==> src/rtl/neonfox_pkg.sv <==
// Shared NeonFox PC-path types: return-address stack op decode and checkpoint record.
// The checkpoint record is sized for the widest supported stack (64-bit addresses, 256 entries).
package neonfox_pkg;

    typedef enum logic [1:0] {
        RAS_NOP  = 2'b00,
        RAS_PUSH = 2'b01,
        RAS_POP  = 2'b10,
        RAS_REPL = 2'b11
    } ras_op_e;

    localparam int RAS_SNAP_DATA_W = 64;
    localparam int RAS_SNAP_PTR_W  = 8;
    localparam int RAS_SNAP_CNT_W  = 9;

    typedef struct packed {
        logic [RAS_SNAP_PTR_W-1:0]  wr_ptr;
        logic [RAS_SNAP_CNT_W-1:0]  count;
        logic [RAS_SNAP_DATA_W-1:0] top;
    } ras_snap_t;

    function automatic ras_op_e ras_decode(input logic push, input logic pop);
        ras_op_e op;
        unique case ({pop, push})
            2'b01:   op = RAS_PUSH;
            2'b10:   op = RAS_POP;
            2'b11:   op = RAS_REPL;
            default: op = RAS_NOP;
        endcase
        return op;
    endfunction

endpackage

==> src/rtl/ret_addr_stack_if.sv <==
// Bus between the PC logic (master) and the return-address stack (slave).
interface ret_addr_stack_if #(
    parameter int DATA_W = 32,
    parameter int DEPTH  = 16
);
    localparam int CNT_W = $clog2(DEPTH + 1);

    logic              en;
    logic              push;
    logic              pop;
    logic [DATA_W-1:0] push_data;
    logic              flush;
    logic              clr_err;
    logic              snap;
    logic              restore;
    logic [DATA_W-1:0] top;
    logic [CNT_W-1:0]  count;
    logic              empty;
    logic              full;
    logic              overflow;
    logic              underflow;

    modport master (
        output en, push, pop, push_data, flush, clr_err, snap, restore,
        input  top, count, empty, full, overflow, underflow
    );

    modport slave (
        input  en, push, pop, push_data, flush, clr_err, snap, restore,
        output top, count, empty, full, overflow, underflow
    );
endinterface

==> src/rtl/ras_mem.sv <==
// Backing store for the older return-address stack entries; one write port, async read.
module ras_mem #(
    parameter int DATA_W  = 32,
    parameter int ENTRIES = 15,
    parameter int ADDR_W  = 4
) (
    input  logic              clk,
    input  logic              we_i,
    input  logic [ADDR_W-1:0] waddr_i,
    input  logic [DATA_W-1:0] wdata_i,
    input  logic [ADDR_W-1:0] raddr_i,
    output logic [DATA_W-1:0] rdata_o
);
    (* ramstyle = "logic" *) logic [DATA_W-1:0] mem_q [ENTRIES];

    always_ff @(posedge clk) begin
        if (we_i) mem_q[waddr_i] <= wdata_i;
    end

    assign rdata_o = mem_q[raddr_i];
endmodule

==> src/rtl/ret_addr_stack.sv <==
// Return-address stack: registered top-of-stack plus circular memory for older entries.
// Define RAS_SNAPSHOT_EN to build the snap/restore checkpoint for mispredict recovery.
module ret_addr_stack
    import neonfox_pkg::*;
#(
    parameter int DATA_W = 32,
    parameter int DEPTH  = 16
) (
    input logic              clk,
    input logic              rst,
    ret_addr_stack_if.slave  bus
);
    localparam int CNT_W = $clog2(DEPTH + 1);
    localparam int MEM_N = DEPTH - 1;
    localparam int PTR_W = (MEM_N > 1) ? $clog2(MEM_N) : 1;
    localparam logic [PTR_W-1:0] PTR_LAST = PTR_W'(MEM_N - 1);
    localparam logic [CNT_W-1:0] CNT_FULL = CNT_W'(DEPTH);

    logic [DATA_W-1:0] top_q, top_d;
    logic [CNT_W-1:0]  cnt_q, cnt_d;
    logic [PTR_W-1:0]  wr_ptr_q, wr_ptr_d;
    logic              ovf_q, ovf_d;
    logic              udf_q, udf_d;
    logic              ovf_set, udf_set;
    logic              mem_we;
    logic [PTR_W-1:0]  ptr_nxt, ptr_prv;
    logic [DATA_W-1:0] mem_rdata;
    logic              is_empty, is_full;
    ras_op_e           op;

    assign op       = ras_decode(bus.push, bus.pop);
    assign is_empty = (cnt_q == '0);
    assign is_full  = (cnt_q == CNT_FULL);
    // Explicit wrap so memory depth need not be a power of two
    assign ptr_nxt  = (wr_ptr_q == PTR_LAST) ? '0 : wr_ptr_q + PTR_W'(1);
    assign ptr_prv  = (wr_ptr_q == '0) ? PTR_LAST : wr_ptr_q - PTR_W'(1);

    ras_mem #(
        .DATA_W  (DATA_W),
        .ENTRIES (MEM_N),
        .ADDR_W  (PTR_W)
    ) u_mem (
        .clk     (clk),
        .we_i    (mem_we),
        .waddr_i (wr_ptr_q),
        .wdata_i (top_q),
        .raddr_i (ptr_prv),
        .rdata_o (mem_rdata)
    );

`ifdef RAS_SNAPSHOT_EN
    ras_snap_t snap_q, snap_d;

    always_ff @(posedge clk or posedge rst) begin
        if (rst) snap_q <= '0;
        else     snap_q <= snap_d;
    end
`else
    wire unused_snap_ports = bus.snap ^ bus.restore;
`endif

    always_comb begin
        top_d    = top_q;
        cnt_d    = cnt_q;
        wr_ptr_d = wr_ptr_q;
        ovf_d    = ovf_q;
        udf_d    = udf_q;
        ovf_set  = 1'b0;
        udf_set  = 1'b0;
        mem_we   = 1'b0;
`ifdef RAS_SNAPSHOT_EN
        snap_d   = snap_q;
`endif
        if (bus.en) begin
            if (bus.flush) begin
                top_d    = '0;
                cnt_d    = '0;
                wr_ptr_d = '0;
            end
`ifdef RAS_SNAPSHOT_EN
            else if (bus.restore) begin
                wr_ptr_d = snap_q.wr_ptr[PTR_W-1:0];
                cnt_d    = snap_q.count[CNT_W-1:0];
                top_d    = snap_q.top[DATA_W-1:0];
            end
`endif
            else begin
                unique case (op)
                    RAS_PUSH, RAS_REPL: begin
                        top_d = bus.push_data;
                        // Simultaneous push/pop on a live stack only swaps the top
                        if (op == RAS_PUSH || is_empty) begin
                            if (!is_empty) begin
                                mem_we   = 1'b1;
                                wr_ptr_d = ptr_nxt;
                            end
                            if (is_full) ovf_set = 1'b1;
                            else         cnt_d   = cnt_q + CNT_W'(1);
                        end
                    end
                    RAS_POP: begin
                        if (is_empty) begin
                            udf_set = 1'b1;
                        end else if (cnt_q == CNT_W'(1)) begin
                            top_d = '0;
                            cnt_d = '0;
                        end else begin
                            wr_ptr_d = ptr_prv;
                            top_d    = mem_rdata;
                            cnt_d    = cnt_q - CNT_W'(1);
                        end
                    end
                    RAS_NOP: ;
                endcase
            end
            if (bus.clr_err) begin
                ovf_d = 1'b0;
                udf_d = 1'b0;
            end
            if (ovf_set) ovf_d = 1'b1;
            if (udf_set) udf_d = 1'b1;
`ifdef RAS_SNAPSHOT_EN
            if (bus.snap && !bus.restore) begin
                snap_d.wr_ptr = RAS_SNAP_PTR_W'(wr_ptr_q);
                snap_d.count  = RAS_SNAP_CNT_W'(cnt_q);
                snap_d.top    = RAS_SNAP_DATA_W'(top_q);
            end
`endif
        end
    end

    always_ff @(posedge clk or posedge rst) begin
        if (rst) begin
            top_q    <= '0;
            cnt_q    <= '0;
            wr_ptr_q <= '0;
            ovf_q    <= 1'b0;
            udf_q    <= 1'b0;
        end else begin
            top_q    <= top_d;
            cnt_q    <= cnt_d;
            wr_ptr_q <= wr_ptr_d;
            ovf_q    <= ovf_d;
            udf_q    <= udf_d;
        end
    end

    assign bus.top       = top_q;
    assign bus.count     = cnt_q;
    assign bus.empty     = is_empty;
    assign bus.full      = is_full;
    assign bus.overflow  = ovf_q;
    assign bus.underflow = udf_q;
endmodule

==> src/flat_wrapper.sv <==
// flat-port wrapper written by rule: the top's interface ports become plain ports
module ret_addr_stack_flat import neonfox_pkg::*;
#(
    parameter int DATA_W = 32,
    parameter int DEPTH  = 16
)
  (clk, rst, bus_en, bus_push, bus_pop, bus_push_data, bus_flush, bus_clr_err, bus_snap, bus_restore, bus_top, bus_count, bus_empty, bus_full, bus_overflow, bus_underflow);
  ret_addr_stack_if #(.DATA_W(DATA_W), .DEPTH(DEPTH)) bus_i ();
  input logic clk;
  input logic rst;
  input wire logic [$bits(bus_i.en)-1:0] bus_en;
  input wire logic [$bits(bus_i.push)-1:0] bus_push;
  input wire logic [$bits(bus_i.pop)-1:0] bus_pop;
  input wire logic [$bits(bus_i.push_data)-1:0] bus_push_data;
  input wire logic [$bits(bus_i.flush)-1:0] bus_flush;
  input wire logic [$bits(bus_i.clr_err)-1:0] bus_clr_err;
  input wire logic [$bits(bus_i.snap)-1:0] bus_snap;
  input wire logic [$bits(bus_i.restore)-1:0] bus_restore;
  output wire logic [$bits(bus_i.top)-1:0] bus_top;
  output wire logic [$bits(bus_i.count)-1:0] bus_count;
  output wire logic [$bits(bus_i.empty)-1:0] bus_empty;
  output wire logic [$bits(bus_i.full)-1:0] bus_full;
  output wire logic [$bits(bus_i.overflow)-1:0] bus_overflow;
  output wire logic [$bits(bus_i.underflow)-1:0] bus_underflow;
  assign bus_i.en = bus_en;
  assign bus_i.push = bus_push;
  assign bus_i.pop = bus_pop;
  assign bus_i.push_data = bus_push_data;
  assign bus_i.flush = bus_flush;
  assign bus_i.clr_err = bus_clr_err;
  assign bus_i.snap = bus_snap;
  assign bus_i.restore = bus_restore;
  assign bus_top = bus_i.top;
  assign bus_count = bus_i.count;
  assign bus_empty = bus_i.empty;
  assign bus_full = bus_i.full;
  assign bus_overflow = bus_i.overflow;
  assign bus_underflow = bus_i.underflow;
  ret_addr_stack #(.DATA_W(DATA_W), .DEPTH(DEPTH)) u_core (.clk(clk), .rst(rst), .bus(bus_i));
endmodule
==> config.mk <==
export PLATFORM = asap7
export DESIGN_NAME = ret_addr_stack_flat
export DESIGN_NICKNAME = d
export VERILOG_FILES = /design/src/rtl/neonfox_pkg.sv /design/src/rtl/ret_addr_stack_if.sv /design/src/rtl/ras_mem.sv /design/src/rtl/ret_addr_stack.sv /design/src/flat_wrapper.sv
export SDC_FILE = /design/constraint.sdc
export NUM_CORES = 1
export LEC_CHECK = 0
export BUFFER_PORTS_ARGS = -buffer_cell BUFx4_ASAP7_75t_R
export CORE_AREA = 1 1 25.3 25.5
export CORNER = BC
export DETAILED_ROUTE_END_ITERATION = 10
export DIE_AREA = 0 0 26.3 26.5
export PLACE_DENSITY = 0.89
export SYNTH_ARGS = -nofsm -noshare
export SYNTH_HDL_FRONTEND = slang
export SYNTH_SLANG_ARGS = --single-unit
export TNS_END_PERCENT = 10
==> constraint.sdc <==
# times in ps, capacitances in fF
create_clock -name clk -period 270 [get_ports clk]
set_clock_uncertainty 15 [all_clocks]
set_input_delay 54 -clock clk [delete_from_list [all_inputs] [get_ports clk]]
set_output_delay 54 -clock clk [all_outputs]
set_load 0.5 [all_outputs]
==> asap7_excerpts/config.mk <==
# From asap7/config.mk (excerpt)
# The design's config.mk overrides what is set with ?=.
export DONT_USE_CELLS          = *x1p*_ASAP7* *xp*_ASAP7*
export DONT_USE_CELLS          += SDF* ICG*
export IO_PLACER_H             ?= M4
export IO_PLACER_V             ?= M5
export PLACE_DENSITY ?= 0.60
export MIN_ROUTING_LAYER       ?= M2
export MIN_CLK_ROUTING_LAYER   ?= M4
export MAX_ROUTING_LAYER       ?= M7
==> asap7_excerpts/tech.lef <==
# From asap7/lef/asap7_tech_1x_201209.lef (excerpt)
LAYER M1
  TYPE ROUTING ;
  DIRECTION VERTICAL ;
  PITCH 0.036 ;
  WIDTH 0.018 ;
END M1
LAYER M2
  TYPE ROUTING ;
  DIRECTION HORIZONTAL ;
  WIDTH 0.018 ;
  PITCH 0.045 0.036 ;
END M2
LAYER M3
  TYPE ROUTING ;
  DIRECTION VERTICAL ;
  PITCH 0.036 ;
  WIDTH 0.018 ;
END M3
LAYER M4
  TYPE ROUTING ;
  DIRECTION HORIZONTAL ;
  PITCH 0.048 ;
  WIDTH 0.024 ;
END M4
LAYER M5
  TYPE ROUTING ;
  DIRECTION VERTICAL ;
  PITCH 0.048 ;
  WIDTH 0.024 ;
END M5
LAYER M6
  TYPE ROUTING ;
  DIRECTION HORIZONTAL ;
  PITCH 0.064 ;
  WIDTH 0.032 ;
END M6
LAYER M7
  TYPE ROUTING ;
  DIRECTION VERTICAL ;
  PITCH 0.064 ;
  WIDTH 0.032 ;
  TYPE ROUTING ;
  DIRECTION VERTICAL ;
END M7
# From asap7/lef/asap7sc7p5t_28_R_1x_220121a.lef (excerpt)
SITE asap7sc7p5t
  CLASS CORE ;
  SIZE 0.054 BY 0.270 ;
END asap7sc7p5t
==> asap7_excerpts/setRC.tcl <==
# From asap7/setRC.tcl (excerpt)
# kohm/um and fF/um, for estimates until the routed wires are extracted.
set_layer_rc -layer M2 -resistance 4.62311E-02 -capacitance 1.84542E-01
set_layer_rc -layer M3 -resistance 3.63251E-02 -capacitance 1.53955E-01
set_layer_rc -layer M4 -resistance 2.03083E-02 -capacitance 1.89434E-01
set_layer_rc -layer M5 -resistance 1.93005E-02 -capacitance 1.71593E-01
set_layer_rc -layer M6 -resistance 1.18619E-02 -capacitance 1.76146E-01
set_layer_rc -layer M7 -resistance 1.25311E-02 -capacitance 1.47030E-01
set_wire_rc -signal -resistance 3.23151E-02 -capacitance 1.73323E-01
set_wire_rc -clock -resistance 5.13971E-02 -capacitance 1.44549E-01
==> asap7_excerpts/cells.lib <==
/* Parts of the Liberty data used for synthesis and timing (excerpt, values as in the source).
   Cells: for some kinds of gate, the type with the most total area after synthesis of run 1. It
   also covers part of the worst setup path after synthesis of run 1. Some of that path's arcs have
   their delay table, in full. Units and nominal conditions, the same in each file, are given once.
   Other cells, attributes and tables are omitted. */
/* asap7/lib/NLDM/asap7sc7p5t_AO_RVT_FF_nldm_211120.lib.gz */
library (asap7sc7p5t_AO_RVT_FF_nldm_211120) {
  delay_model : table_lookup;
  capacitive_load_unit (1,ff);
  leakage_power_unit : "1pW";
  time_unit : "1ps";
  voltage_unit : "1V";
  input_threshold_pct_fall : 50;
  input_threshold_pct_rise : 50;
  nom_temperature : 0;
  nom_voltage : 0.77;
  output_threshold_pct_fall : 50;
  output_threshold_pct_rise : 50;
  slew_lower_threshold_pct_fall : 10;
  slew_lower_threshold_pct_rise : 10;
  slew_upper_threshold_pct_fall : 90;
  slew_upper_threshold_pct_rise : 90;
  operating_conditions (PVT_0P77V_0C) {
    process : 1;
    temperature : 0;
    voltage : 0.77;
  }
  cell (AO21x1_ASAP7_75t_R) {
    area : 0.08748;
    leakage_power () {
      value : 82.0151;
    }
    pin (Y) {
      direction : output;
      function : "(A1 * A2) + (B)";
      max_capacitance : 46.08;
    }
    pin (A1) {
      direction : input;
      capacitance : 0.620008;
    }
    pin (A2) {
      direction : input;
      capacitance : 0.634173;
    }
    pin (B) {
      direction : input;
      capacitance : 0.634463;
    }
  }
}
/* asap7/lib/NLDM/asap7sc7p5t_INVBUF_RVT_FF_nldm_220122.lib.gz */
library (asap7sc7p5t_INVBUF_RVT_FF_nldm_211120) {
  cell (BUFx2_ASAP7_75t_R) {
    area : 0.0729;
    leakage_power () {
      value : 86.9786;
    }
    pin (Y) {
      direction : output;
      function : "A";
      max_capacitance : 92.16;
    }
    pin (A) {
      direction : input;
      capacitance : 0.577042;
    }
  }
}
/* asap7/lib/NLDM/asap7sc7p5t_OA_RVT_FF_nldm_211120.lib.gz */
library (asap7sc7p5t_OA_RVT_FF_nldm_211120) {
  cell (OA21x2_ASAP7_75t_R) {
    area : 0.10206;
    leakage_power () {
      value : 118.393;
    }
    pin (Y) {
      direction : output;
      function : "(A1 * B) + (A2 * B)";
      max_capacitance : 92.16;
    }
    pin (A1) {
      direction : input;
      capacitance : 0.618357;
    }
    pin (A2) {
      direction : input;
      capacitance : 0.64849;
    }
    pin (B) {
      direction : input;
      capacitance : 0.636321;
    }
  }
}
/* asap7/lib/NLDM/asap7sc7p5t_SIMPLE_RVT_FF_nldm_211120.lib.gz */
library (asap7sc7p5t_SIMPLE_RVT_FF_nldm_250407) {
  lu_table_template (delay_template_7x7) {
    variable_1 : input_net_transition;
    variable_2 : total_output_net_capacitance;
  }
  cell (NAND2x1_ASAP7_75t_R) {
    area : 0.08748;
    cell_leakage_power : 73.0228;
    leakage_power () {
      value : 73.0228;
    }
    pin (Y) {
      direction : output;
      function : "(!A) + (!B)";
      max_capacitance : 46.08;
      timing () {
        related_pin : "B";
        timing_sense : negative_unate;
        timing_type : combinational;
        cell_rise (delay_template_7x7) {
          index_1 ("5, 10, 20, 40, 80, 160, 320");
          index_2 ("0.72, 1.44, 2.88, 5.76, 11.52, 23.04, 46.08");
          values ( \
            "6.22961, 8.31209, 12.2772, 19.9626, 35.14, 65.3641, 125.764", \
            "7.80387, 9.91639, 13.8902, 21.6295, 36.8554, 67.1283, 127.512", \
            "10.0462, 12.84, 17.2648, 25.0184, 40.2995, 70.6058, 131.058", \
            "13.3297, 16.99, 22.7989, 31.8865, 47.2529, 77.6117, 138.115", \
            "18.2496, 23.0692, 30.6842, 42.7136, 61.0688, 91.7357, 152.261", \
            "25.8527, 32.0535, 42.1948, 58.0262, 82.2779, 119.461, 180.477", \
            "38.1517, 46.3585, 59.5284, 80.5217, 112.785, 161.697, 236.168" \
          );
        }
      }
    }
    pin (A) {
      direction : input;
      capacitance : 1.07898;
    }
    pin (B) {
      direction : input;
      capacitance : 1.08055;
    }
  }
  cell (NOR2x1_ASAP7_75t_R) {
    area : 0.08748;
    pin (Y) {
      direction : output;
      function : "(!A * !B)";
      max_capacitance : 46.08;
      timing () {
        related_pin : "B";
        timing_sense : negative_unate;
        timing_type : combinational;
        cell_rise (delay_template_7x7) {
          index_1 ("5, 10, 20, 40, 80, 160, 320");
          index_2 ("0.72, 1.44, 2.88, 5.76, 11.52, 23.04, 46.08");
          values ( \
            "5.97304, 7.93538, 11.7201, 19.1487, 33.8854, 63.3077, 122.093", \
            "7.35075, 9.4301, 13.2457, 20.7021, 35.4657, 64.9064, 123.721", \
            "9.11875, 11.9025, 16.3684, 23.8618, 38.6546, 68.128, 126.977", \
            "11.4874, 15.1058, 20.9371, 30.0901, 45.1159, 74.5354, 133.43", \
            "14.5919, 19.3293, 27.0275, 39.0425, 57.5385, 87.6138, 146.398", \
            "18.7822, 24.9336, 34.8863, 50.7146, 75.1764, 112.421, 172.605", \
            "24.3169, 32.3296, 45.2711, 65.9873, 98.0907, 147.468, 222.148" \
          );
        }
      }
    }
    pin (A) {
      direction : input;
      capacitance : 1.08944;
    }
    pin (B) {
      direction : input;
      capacitance : 1.10419;
    }
  }
}
/* asap7/lib/NLDM/asap7sc7p5t_SEQ_RVT_FF_nldm_220123.lib */
library (asap7sc7p5t_SEQ_RVT_FF_nldm_220123) {
  lu_table_template (delay_template_7x7) {
    variable_1 : input_net_transition;
    variable_2 : total_output_net_capacitance;
  }
  cell (DFFASRHQNx1_ASAP7_75t_R) {
    area : 0.37908;
    pin (QN) {
      direction : output;
      function : "IQN";
      max_capacitance : 46.08;
      timing () {
        related_pin : "CLK";
        timing_sense : non_unate;
        timing_type : rising_edge;
        cell_fall (delay_template_7x7) {
          index_1 ("5, 10, 20, 40, 80, 160, 320");
          index_2 ("0.72, 1.44, 2.88, 5.76, 11.52, 23.04, 46.08");
          values ( \
            "36.5224, 40.4407, 46.7566, 56.3899, 71.9257, 99.6584, 153.253", \
            "38.0546, 41.9779, 48.2945, 57.9249, 73.4601, 101.169, 154.744", \
            "40.8568, 44.7739, 51.0991, 60.73, 76.2625, 103.966, 157.508", \
            "45.0069, 48.9207, 55.2367, 64.8754, 80.4174, 108.155, 161.747", \
            "50.5199, 54.4289, 60.7485, 70.3828, 85.9414, 113.695, 167.257", \
            "57.7569, 61.6462, 67.9493, 77.5765, 93.1119, 120.851, 174.49", \
            "66.8251, 70.6945, 76.9778, 86.5942, 102.135, 129.85, 183.41" \
          );
        }
      }
    }
    pin (CLK) {
      direction : input;
      capacitance : 0.503152;
    }
    pin (D) {
      direction : input;
      capacitance : 0.623429;
    }
    pin (RESETN) {
      direction : input;
      capacitance : 0.802909;
    }
    pin (SETN) {
      direction : input;
      capacitance : 1.16446;
    }
    ff (IQN,IQNN) {
      clear : "!SETN";
      clocked_on : "CLK";
      next_state : "!D";
      preset : "!RESETN";
    }
  }
  cell (DFFHQNx1_ASAP7_75t_R) {
    area : 0.2916;
    leakage_power () {
      value : 150.698;
    }
    pin (QN) {
      direction : output;
      function : "IQN";
      max_capacitance : 46.08;
    }
    pin (CLK) {
      direction : input;
      capacitance : 0.52201;
    }
    pin (D) {
      direction : input;
      capacitance : 0.62135;
    }
    ff (IQN,IQNN) {
      clocked_on : "CLK";
      next_state : "!D";
    }
  }
}
======== Use of the excerpt's cells after synthesis of run 1 ========
cells by type
  cell type                      number  area of all instances (um2)
  DFFHQNx1                       480     139.968
  OA21x2                         503     51.336
  NAND2x1                        492     43.040
  DFFASRHQNx1                    43      16.300
  AO21x1                         144     12.597
  BUFx2                          162     11.810
  NOR2x1                         21      1.837
  types not in the excerpt (34)  736     84.943
  total                          2581    361.832

======== Cell delays on the worst setup path before layout of run 1 ========
Ideal clock, no wire load.
start of the path
  kind .................................... flip-flop to flip-flop
  clock arrival at the launching flip-flop .. 0.0 ps
arc by arc
  cell type    arc      transitions  input slew (ps)  fanout  load capacitance (fF)  arc delay (ps)
  DFFASRHQNx1  CLK->QN  rise->fall   0.0              7       4.77                   51.5
  AND5x2       E->Y     fall->fall   35.8             6       3.99                   34.6
  OR5x1        E->Y     fall->fall   14.6             1       1.33                   35.7
  BUFx6f       A->Y     fall->fall   14.8             8       10.35                  18.7
  NOR2x1       B->Y     fall->rise   12.3             4       5.40                   20.5
  NAND2x2      A->Y     rise->fall   34.6             9       9.31                   18.9
  BUFx6f       A->Y     fall->fall   29.6             10      10.81                  22.7
  NAND2x1      B->Y     fall->rise   13.2             1       0.64                   8.3
  OA21x2       B->Y     rise->rise   12.0             1       0.62                   16.0
at the end point
  data arrival time ....................... 226.8 ps
  required time ........................... 239.9 ps
  path slack .............................. 13.1 ps

==> metrics.md, run 1 <==
| Metric | Value |
|---|---|
| Cts bufs inserted | 27 |
| Synth cell types | just over 40 |
| VDD IR max | 15.66 mV |
| Syn-to-layout area delta | 8.772% |
| WS Path Type | flip-flop to flip-flop |
| CTS H-tree lvls | 1 |
| Leading cell type in the layout, fill and taps excluded | OA21x2 |
| RSZ-0062 raised after global routing | yes |
| Register area share after synthesis | ~43% |
| Antenna cells | 0 |
| Syn Std Cell Area | ~360 um2 |
| WP data arrival | roughly 320 ps |
| First DRT Iteration DRCs | roughly 730 |
| Hold Crit Class | primary input to async pin |
| Violated checks | negative hold slack, negative setup slack |
| Slew @ Worst Pin | roughly 140 ps |
| Synth Register Bits | approximately 520 |
| Pre-Repair DR Iteration Count | 6 |
| Initial Util | 61.41% |
| Max Clock Freq | approximately 3600 MHz |
| Commonest non-fill, non-tap cells in the layout | 503 x OA21x2, 491 x NAND2x1, 480 x DFFHQNx1 |
| Number of fill cells | between 2,000 and 2,500 |
| Via/cell ratio | just under 9 |
| Crit path from | u_core.wr_ptr_q[1] |
| Req. time, crit path | approximately 310 ps |
| Slew Limit Fails | 0 |
| Max-cap viol count | 0 |
| Clock Sink Count | ~520 |
| Final Cell Area | between 300 and 400 um2 |
| Total number of vias | ~26,000 |
| Die area | between 600 and 700 um2 |
| Wire length per cell | 2.892 um |
| Tcrit/Tclk final | 104.2% |
| Pwr dens | between 30,000 and 40,000 nW/um2 |
| Final hold vios | 2 |
| Final Critical Period | around 280 ps |
| Core Region | slightly below 600 um2 |
| Final worst slack | -11.29 ps |
| Worst-skew pair later-pin latency | between 70 and 80 ps |
| Final cell count without fillers | approximately 2,900 |
| Number of antenna-violating nets in the routed design | 0 |
| Multi-input gate area | 181.7 um2 |
| Global-route wire length before repair | roughly 13,000 um |
| Final WL | roughly 8500 um |
| Clock Pin Slew Worst Setup and Hold Paths | about 16 ps |
| Startpoint Class | flip-flop |
| Pleak | about 270 nW |
| CP Capture Type | flip-flop |
| Largest net degree at the start of global routing | 44 |
| Post-route DRC | 0 |
| Site Rows | 90 |
| CTS root buf | BUFx8 |
| Warnings, synthesis | 1 |
| Total global-route track usage | between 10% and 20% |
| Post-Synthesis Cells | 2,581 |
| DP Worst Slack | -0.8991 ps |
| Setup Viol. Count Final | 47 |
| Gpl congestion | ~0.62 |
| Detailed Place HPWL | between 5000 and 6000 um |
| CTS Buffer Depth | 3 |
| WHS | -0.6503 ps |
| Die W | about 26 um |
| Total grt overflow | 0 |
| Inst Count DP | about 2,800 |
| Placed cell areas | 375.1 um2 |
| I/O pin count | a little over 80 |
| Number of global-route vias before repair | 23,100 |
| Wire length on M2 | ~2700 um |
| I/O Buffers | a little under 80 |
| Fraction of layout cells with a size suffix above 1 | between 40% and 50% |
| M4 wire length | 1491 um |
| Critical R2R Launch | u_core.wr_ptr_q[1] |
| Die Y | 26.50 um |
| Layout Nets | ~2,800 |
| Storage cell area | roughly 160 um2 |
| Status | finished with violations |
| CTS tree | built |
| Worst slew margin | 55.56% |
| Crit-path max FO | 33 |
| Wire length on M3 | roughly 4200 um |
| Syn_area_per_cell | 0.1402 um2 |
==> cell usage after synthesis <==
master / n / area share, %
AND2x2: 91 / 2.2
AND3x1: 79 / 1.9
AND4x1: 5 / 0.14
AND5x2: 1 / 0.081
AO21x1: 144 / 3.5
AO221x1: 57 / 2.3
AO222x2: 38 / 1.8
AO22x1: 11 / 0.40
AO31x2: 6 / 0.39
AO32x1: 10 / 0.32
AOI211x1: 17 / 0.82
AOI21x1: 20 / 0.64
BUFx2: 162 / 3.3
BUFx3: 34 / 0.82
BUFx4: 1 / 0.028
BUFx4f: 10 / 0.32
BUFx6f: 38 / 1.5
DFFASRHQNx1: 43 / 4.5
DFFHQNx1: 480 / 39
INVx1: 64 / 0.77
INVx2: 1 / 0.016
NAND2x1: 492 / 12
NAND2x2: 11 / 0.44
NAND3x1: 1 / 0.044
NOR2x1: 21 / 0.51
NOR2x2: 3 / 0.12
NOR3x1: 1 / 0.044
OA211x2: 93 / 3.0
OA21x2: 503 / 14
OA222x2: 6 / 0.29
OA22x2: 24 / 0.97
OA31x2: 16 / 0.97
OAI21x1: 37 / 1.2
OAI22x1: 15 / 0.60
OR2x2: 5 / 0.12
OR3x1: 28 / 0.68
OR4x1: 3 / 0.085
OR5x1: 2 / 0.064
TIEHIx1: 1 / 0.012
XNOR2x2: 6 / 0.27
XOR2x2: 1 / 0.044
==> worst paths after layout <==
path	end	slack, ps	depth (start not counted)
worst max-delay path	u_core.bus.top[1]	-11	8
worst min-delay path	u_core.bus.top[29]	-0.7	3
worst max register to register	u_core.bus.top[1]	-11	8
worst min register to register	u_core.bus.top[7]	27	1
max in group asynchronous	u_core.bus.top[15]	199	3
min in group clk	u_core.wr_ptr_q[2]	4	4
==> power breakdown <==
| group | internal, mW | leakage, nW | switching (mW) |
|---|---|---|---|
| clock network | 1.07 | 10.7 | 1.05 |
| logic | 3.34 | 194 | 3.23 |
| registers | 4.35 | 67.1 | 0.563 |
==> per-stage QoR <==
step	utilization (%)	hold WS, ps	setup TNS, ps	power, mW
finish	66.80	-0.6503	-142.9	13.62
global route	66.80	0.7362	-84.81	13.90
CTS	66.54	0.2276	0	13.51
detailed placement	63.67	24.40	-1.996	11.38
global placement	63.67	23.42	0	11.29
floorplan	-	22.28	0	10.27
==> layer usage <==
layer | vias up | part of all wire [%] | GRT usage [%]
M1 | 9320 | - | -
M5 | 4 | 2.0 | 2.085
M3 | 2362 | 49 | 29.18
M2 | 14080 | 32 | 33.51
M6 | 4 | 0 | 0
M4 | 198 | 17 | 4.000
M7 | - | 0.047 | 0
==> area by class of cell <==
type                            count  share of cell area, %
Inverter                           65                 0.7446
Clock buffer                       42                  2.593
Tie cell                           43                 0.4779
Tap cell                          180                  1.334
Multi-Input combinational cell   1748                  46.15
Sequential cell                   523                  39.70
Clock inverter                      8                 0.2778
Timing Repair Buffer              339                  8.713
==> flip-flops by register name (all words and copies together), names as in the netlist <==
signal,flops
u_core.u_mem.mem_q,480
u_core.bus.count,5
u_core.wr_ptr_q,4
u_core.bus.top,32
u_core.bus.underflow,1
u_core.bus.overflow,1
==> worst max-delay path, cell delays in order, from the launching register on <==
cell and delay [ps]:
DFFASRHQNx1 54, BUFx6f 22, AND2x2 19, BUFx6f 17, AO21x1 26, AO222x2 29
AO221x1 26, OAI22x1 10, AO222x2 20
==> kinds of logic after synthesis <==
| family | Yosys count | synth area share (%) |
|---|---|---|
| XOR/XNOR | 7 | 0.3103 |
| buffers and inverters | 310 | 6.757 |
| flip-flops | 523 | 43.19 |
| other | 1 | 0.01209 |
| AND/OR/NAND/NOR | 743 | 18.33 |
| AO/OA/AOI/OAI | 997 | 31.40 |
==> timing repair <==
| item | in CTS | in global routing |
|---|---|---|
| resized for setup | 9 | 12 |
| pin swaps | 5 | 9 |
| gates cloned | 2 | 4 |
| hold endpoints to repair | 34 | 1 |
| setup buffers | 7 | 6 |
| endpoints found under the setup margin | 32 | 143 |
| hold buffers | 63 | 1 |
Power figures use the tool's default switching activity.
==> run 2: changes to the inputs <==
--- a/config.mk
+++ b/config.mk
@@ -10,7 +10,7 @@
 export CORNER = BC
 export DETAILED_ROUTE_END_ITERATION = 10
 export DIE_AREA = 0 0 26.3 26.5
-export PLACE_DENSITY = 0.89
+export PLACE_DENSITY_LB_ADDON = 0.08
 export SYNTH_ARGS = -nofsm -noshare
 export SYNTH_HDL_FRONTEND = slang
 export SYNTH_SLANG_ARGS = --single-unit
==> run 2 against run 1 <==
Compared with the run above:
- the flow finishes with violations (negative setup slack)
- total power increased by 0.59%
- core utilization is 0.29 points higher
- largest cell class unchanged
- register-to-register slack improved by 3 ps
- routed wire length is 3.8% higher
==> metrics.md, run 2 (synthesized netlist as in run 1, its figures left out) <==
| Metric | Value |
|---|---|
| Status | finished with violations |
| Violated checks | negative setup slack |
| Worst slew margin | roughly 61% |
| Slew @ Worst Pin | between 100 and 150 ps |
| Startpoint Class | flip-flop |
| Via/cell ratio | between 8 and 9 |
| Tcrit/Tclk final | 103.2% |
| Global-route wire length before repair | about 13,000 um |
| Leading cell type in the layout, fill and taps excluded | OA21x2 |
| Pre-Repair DR Iteration Count | 4 |
| Antenna cells | 0 |
| Worst path buffer plus inverter count | 3 |
| Critical R2R Launch | u_core.wr_ptr_q[1] |
| Max Clock Freq | ~3600 MHz |
| Top reg by flops | u_core.u_mem.mem_q |
| Syn-to-layout area delta | 9.252% |
| Worst-skew pair later-pin latency | ~76 ps |
| Inst Count DP | between 2,000 and 3,000 |
| Total global-route track usage | about 15% |
| Slew Limit Fails | 0 |
| First DRT Iteration DRCs | 569 |
| Layout Nets | around 2,800 |
| Wire length per cell | between 2 and 3 um |
| Fraction of layout cells with a size suffix above 1 | 43.82% |
| Crit-path max FO | 25 |
| Top delay family on crit path | compound AO/OA/AOI/OAI gates |
| CTS H-tree lvls | 1 |
| Hold Crit Class | primary input to flip-flop |
| VDD IR max | 12.92 mV |
| Clock Sink Count | 523 |
| WHS Endpoint | u_core.bus.top[14] |
| CTS root buf | BUFx8 |
| Worst path cell trace | BUFx10 -> AO21x2 -> BUFx6f -> BUFx3 -> AO21x1 -> AOI211x1 -> OA31x2 -> AO222x2 |
| Total number of vias | roughly 26,000 |
| Die area | approximately 700 um2 |
| Total grt overflow | 0 |
| Clock Pin Slew Worst Setup and Hold Paths | around 17 ps |
| Final TNS setup | -57.04 ps |
| RSZ-0062 raised after global routing | yes |
| CTS Buffer Depth | 3 |
| WP data arrival | roughly 320 ps |
| Number of antenna-violating nets in the routed design | 0 |
| Largest net degree at the start of global routing | 53 |
| Setup Viol. Count Final | 18 |
| CP max-delay cell | DFFASRHQNx1 |
| Number of fill cells | between 2,000 and 3,000 |
| Largest register FFs | 480 |
| Max-cap viol count | 0 |
| Final hold vios | 0 |
| Pleak | roughly 270 nW |
| Post-route DRC | 0 |
| Pwr dens | roughly 35,000 nW/um2 |
| Detailed Place HPWL | between 5000 and 6000 um |
| Core Region | approximately 590 um2 |
| CTS tree | built |
| Commonest non-fill, non-tap cells in the layout | 503 x OA21x2, 492 x NAND2x1, 480 x DFFHQNx1 |
| I/O Buffers | just under 80 |
| R2R cell count | 8 |
| I/O pin count | 82 |
| Gpl congestion | about 0.6 |
| Site Rows | 90 |
| Final cell count without fillers | between 2,000 and 3,000 |
| Die Y | roughly 27 um |
| CP Capture Type | flip-flop |
| Final Critical Period | ~280 ps |
| WS Path Type | flip-flop to flip-flop |
| Initial Util | 61.41% |
| Cts bufs inserted | 27 |
| Final worst slack | -8.568 ps |
| Worst R2R Setup Slack | -9 ps |
| Final WL | ~8800 um |
| Die W | ~26 um |
| Slowest stage delay, CP | 43 ps |
| Req. time, crit path | between 300 and 400 ps |
| Number of global-route vias before repair | between 20,000 and 25,000 |
| Worst r2r dst | u_core.bus.top[24] |
| Cell depth of the worst hold path | 4 |
| HP Start | bus_push_data[14] |
==> run 2: power by group <==
part	internal [mW]	total [mW]	switching (mW)
sequential	4.35	4.90	0.551
combinational	3.34	6.60	3.25
clock	1.16	2.20	1.03
==> run 2: worst min-delay path, stage by stage <==
cell and delay (ps):
BUFx2 10, BUFx4 18, AO32x1 17, AO31x2 10
==> run 2: through the flow <==
step	hold slack (ps)	total power [mW]	cell area [um2]	setup slack, ps	util [%]
CTS	0.08769	13.64	394.2	0.01082	66.91
floorplan	22.28	10.27	363.7	13.06	-
detailed placement	23.80	11.48	377.8	-6.635	64.12
finish	4.830	13.70	395.3	-8.568	67.09
global route	2.425	14.03	395.3	-2.499	67.09
global placement	23.73	11.43	377.8	-6.262	64.12
==> run 2: how the worst max path moves through the flow <==
stage / start / endpoint / slack, ps / cells after the start
after floorplan: u_core.bus.count[1] / u_core.u_mem.mem_q[11][14] / 13 / 8
after global placement: bus_en / u_core.u_mem.mem_q[5][27] / -6 / 9
after detailed placement: bus_en / u_core.u_mem.mem_q[4][0] / -7 / 9
after CTS: u_core.bus.count[1] / u_core.u_mem.mem_q[1][11] / 0.01 / 7
after global routing: u_core.wr_ptr_q[1] / u_core.bus.top[24] / -2 / 8
final: u_core.wr_ptr_q[1] / u_core.bus.top[24] / -9 / 8
==> run 2: layer usage <==
metal / share of wire, % / track usage, % / wire [um] / up-vias
M7: 0 / 0 / 0 / -
M6: 0.16 / 0 / 14 / 0
M5: 1.5 / 1.682 / 129 / 2
M4: 15 / 4.236 / 1308 / 123
M3: 46 / 28.38 / 4047 / 1873
M2: 38 / 38.18 / 3347 / 14560
M1: - / - / - / 9352
==> run 2: final cells by class <==
type	instances	area, um2	area share (%)
Multi-Input combinational cell	1747	181.4	45.89
Sequential cell	523	156.3	39.53
Timing Repair Buffer	357	36.10	9.132
Clock buffer	44	11.15	2.822
Tap cell	180	5.249	1.328
Inverter	65	2.887	0.7303
Tie cell	43	1.881	0.4758
Clock inverter	5	0.3645	0.09221
==> run 2: repair_timing <==
action,CTS,global route
setup buffers,4,4
hold buffers,63,1
gates resized for setup,2,13
gates cloned,0,2
pin swaps,3,5
setup endpoints to repair,27,138
endpoints found under the hold margin,45,1
==> run 3: changes to the inputs <==
--- a/config.mk
+++ b/config.mk
@@ -6,11 +6,11 @@
 export NUM_CORES = 1
 export LEC_CHECK = 0
 export BUFFER_PORTS_ARGS = -buffer_cell BUFx4_ASAP7_75t_R
-export CORE_AREA = 1 1 25.3 25.5
+export CORE_AREA = 1 1 26.6 24.3
 export CORNER = BC
 export DETAILED_ROUTE_END_ITERATION = 10
-export DIE_AREA = 0 0 26.3 26.5
-export PLACE_DENSITY_LB_ADDON = 0.08
+export DIE_AREA = 0 0 27.6 25.3
+export PLACE_DENSITY = 0.93
 export SYNTH_ARGS = -nofsm -noshare
 export SYNTH_HDL_FRONTEND = slang
 export SYNTH_SLANG_ARGS = --single-unit
==> run 3 against run 2 <==
Compared with the run above:
- the run still ends with negative setup slack unresolved
- flip-flop and latch count is the same
- core utilization shrank 0.29 points
- non-clock buffer count down 8
- critical path depth stayed put
- fmax rose by 1.4%
- combinational power shrank 0.9%
- final cell count increased by 0.91%
- die area increased by 0.19%
- critical endpoint is now u_core.bus.top[22]
==> metrics.md, run 3 (synthesized netlist as in run 1, its figures left out) <==
| Metric | Value |
|---|---|
| I/O Buffers | ~80 |
| Crit-path max FO | 29 |
| Cell-internal power | a little under 9 mW |
| Pre-Repair DR Iteration Count | 5 |
| Layout Nets | 2,797 |
| Tot Pwr | around 14 mW |
| Final TNS setup | -32.33 ps |
| Pwr dens | ~34,000 nW/um2 |
| First DRT Iteration DRCs | 743 |
| Status | finished with violations |
| Gpl congestion | about 0.6 |
| Violated checks | negative setup slack |
| CP max-delay cell | DFFASRHQNx1 |
| Tcrit/Tclk final | 101.8% |
| Fraction of layout cells with a size suffix above 1 | between 40% and 50% |
| Antenna cells | 0 |
| Largest register FFs | 480 |
| Total global-route track usage | 14.22% |
| Logic pwr share | between 40% and 50% |
| Final Critical Period | roughly 270 ps |
| Clock Sink Count | about 520 |
| CTS tree | built |
| Cts bufs inserted | 26 |
| Worst path cell trace | BUFx6f -> XOR2x2 -> BUFx6f -> AND2x2 -> AO221x1 -> OA211x2 -> OAI21x1 -> AO222x2 |
| Final hold vios | 0 |
| Net Sw Power | 4.866 mW |
| Number of global-route vias before repair | roughly 23,000 |
| Global-route wire length before repair | 12,840 um |
| Wire length on M2 | about 2600 um |
| I/O pin count | 82 |
| Site Rows | 86 |
| Largest net degree at the start of global routing | 46 |
| WS Path Type | flip-flop to flip-flop |
| Top delay family on crit path | compound AO/OA/AOI/OAI gates |
| Req. time, crit path | 315 ps |
| Placed cell areas | about 380 um2 |
| CTS H-tree lvls | 1 |
| RSZ-0062 raised after global routing | yes |
| Die W | ~28 um |
| Max Clock Freq | between 3000 and 4000 MHz |
| Worst-skew pair later-pin latency | 78 ps |
| Setup Viol. Count Final | 12 |
| Switch share | a little over a third |
| CP Capture Type | flip-flop |
| Commonest non-fill, non-tap cells in the layout | 503 x OA21x2, 490 x NAND2x1, 480 x DFFHQNx1 |
| Clock share of power | 15.7% |
| M4 wire length | roughly 1700 um |
| CTS root buf | BUFx8 |
| Detailed Place HPWL | 5579 um |
| CTS Buffer Depth | 3 |
| Number of fill cells | about 2,300 |
| Final Cell Area | approximately 400 um2 |
| Max-cap viol count | 0 |
| Leading cell type in the layout, fill and taps excluded | OA21x2 |
| VDD IR max | about 12 mV |
| Die Y | ~25 um |
| Sequential fraction of design power | between 30% and 40% |
| Die area | roughly 700 um2 |
| Syn-to-layout area delta | 9.498% |
| Clock Pin Slew Worst Setup and Hold Paths | around 27 ps |
| Initial Util | roughly 61% |
| Final WL | 8675 um |
| Most frequent cell on the critical path | BUFx6f |
| Total number of vias | 26,090 |
| Slew Limit Fails | 0 |
| Wire length on M3 | between 4000 and 5000 um |
| Top reg by flops | u_core.u_mem.mem_q |
| Startpoint Class | flip-flop |
| Via/cell ratio | 8.723 |
| Slew @ Worst Pin | roughly 130 ps |
| WP data arrival | roughly 320 ps |
| Total grt overflow | 0 |
| Pleak | about 280 nW |
| Wire length per cell | slightly below 3 um |
| Worst path buffer plus inverter count | 2 |
| Hold Crit Class | primary input to flip-flop |
| Slowest stage delay, CP | approximately 55 ps |
| Worst slew margin | 57.87% |
| Number of antenna-violating nets in the routed design | 0 |
| Post-route DRC | 0 |
| Final worst slack | -4.809 ps |
| Core Region | slightly below 600 um2 |
-- run 3: cell types whose count changed in the layout (fill, tap and decap cells not counted), sizes merged --
cell,delta
CKINVDC,+1
NAND2,+1
BUF,-16
INV,+5
-- run 3: what timing repair did --
action | CTS | global route
setup endpoints to repair | 2 | 163
pin swaps | 1 | 14
cloned | 0 | 6
resized for setup | 2 | 33
hold buffers | 63 | 2
setup buffers | 8 | 21
hold endpoints to repair | 35 | 4
-- run 3: path summary, 6_finish.rpt --
path / cells after the start / end / slack [ps] / start
max: 8 / u_core.bus.top[22] / -5 / u_core.wr_ptr_q[0]
min: 4 / u_core.bus.top[10] / 3 / bus_push_data[10]
max reg2reg: 8 / u_core.bus.top[22] / -5 / u_core.wr_ptr_q[0]
min reg2reg: 1 / u_core.bus.top[20] / 25 / u_core.bus.top[20]
max in group asynchronous: 4 / u_core.bus.top[8] / 187 / rst
min in group asynchronous: 4 / u_core.bus.top[21] / 12 / rst
-- run 3: power groups by stage --
stage / combinational, mW / clock [mW] / sequential [mW]
after floorplan: 5.32 / 0 / 4.95
after global placement: 6.19 / 0 / 4.99
after detailed placement: 6.27 / 0 / 5.01
after CTS: 6.36 / 2.11 / 4.91
after global routing: 6.73 / 2.19 / 4.95
final: 6.54 / 2.13 / 4.92
-- run 3: stage by stage --
step           setup slack [ps]  utilization (%)  hold WS (ps)  instances
2_1_floorplan             13.06                -         22.28       2623
3_3_place_gp              5.593            63.33         23.55       2844
3_5_place_dp              5.759            63.33         24.60       2844
4_1_cts                 -0.5452            66.12        0.2333       2962
5_1_grt                  -7.371            66.80         1.647       2991
6_report                 -4.809            66.80         3.014       2991
-- run 3: tightest hold or removal path, stage by stage --
cell and delay (ps):
BUFx2 11, BUFx4 17, BUFx2 13, AO222x2 18
-- run 3: cell type report --
class                      instances  area (um2)  area share (%)
clock inverter                    11       1.225          0.3091
sequential                       523       156.3           39.44
timing repair buffer             349       35.78           9.031
inverter                          65       3.018          0.7618
tap                              216       6.299           1.590
clock buffer                      36       9.973           2.517
tie                               43       1.881          0.4747
multi-input combinational       1748       181.8           45.87
-- run 3: layer usage --
metal | track usage [%] | up-vias | share of wire, %
M3 | 28.18 | 2629 | 47
M1 | - | 9335 | -
M6 | 0.07143 | 3 | 0.081
M2 | 34.32 | 13920 | 31
M7 | 0.03996 | - | 0.023
M5 | 2.046 | 5 | 2.1
M4 | 4.820 | 194 | 20
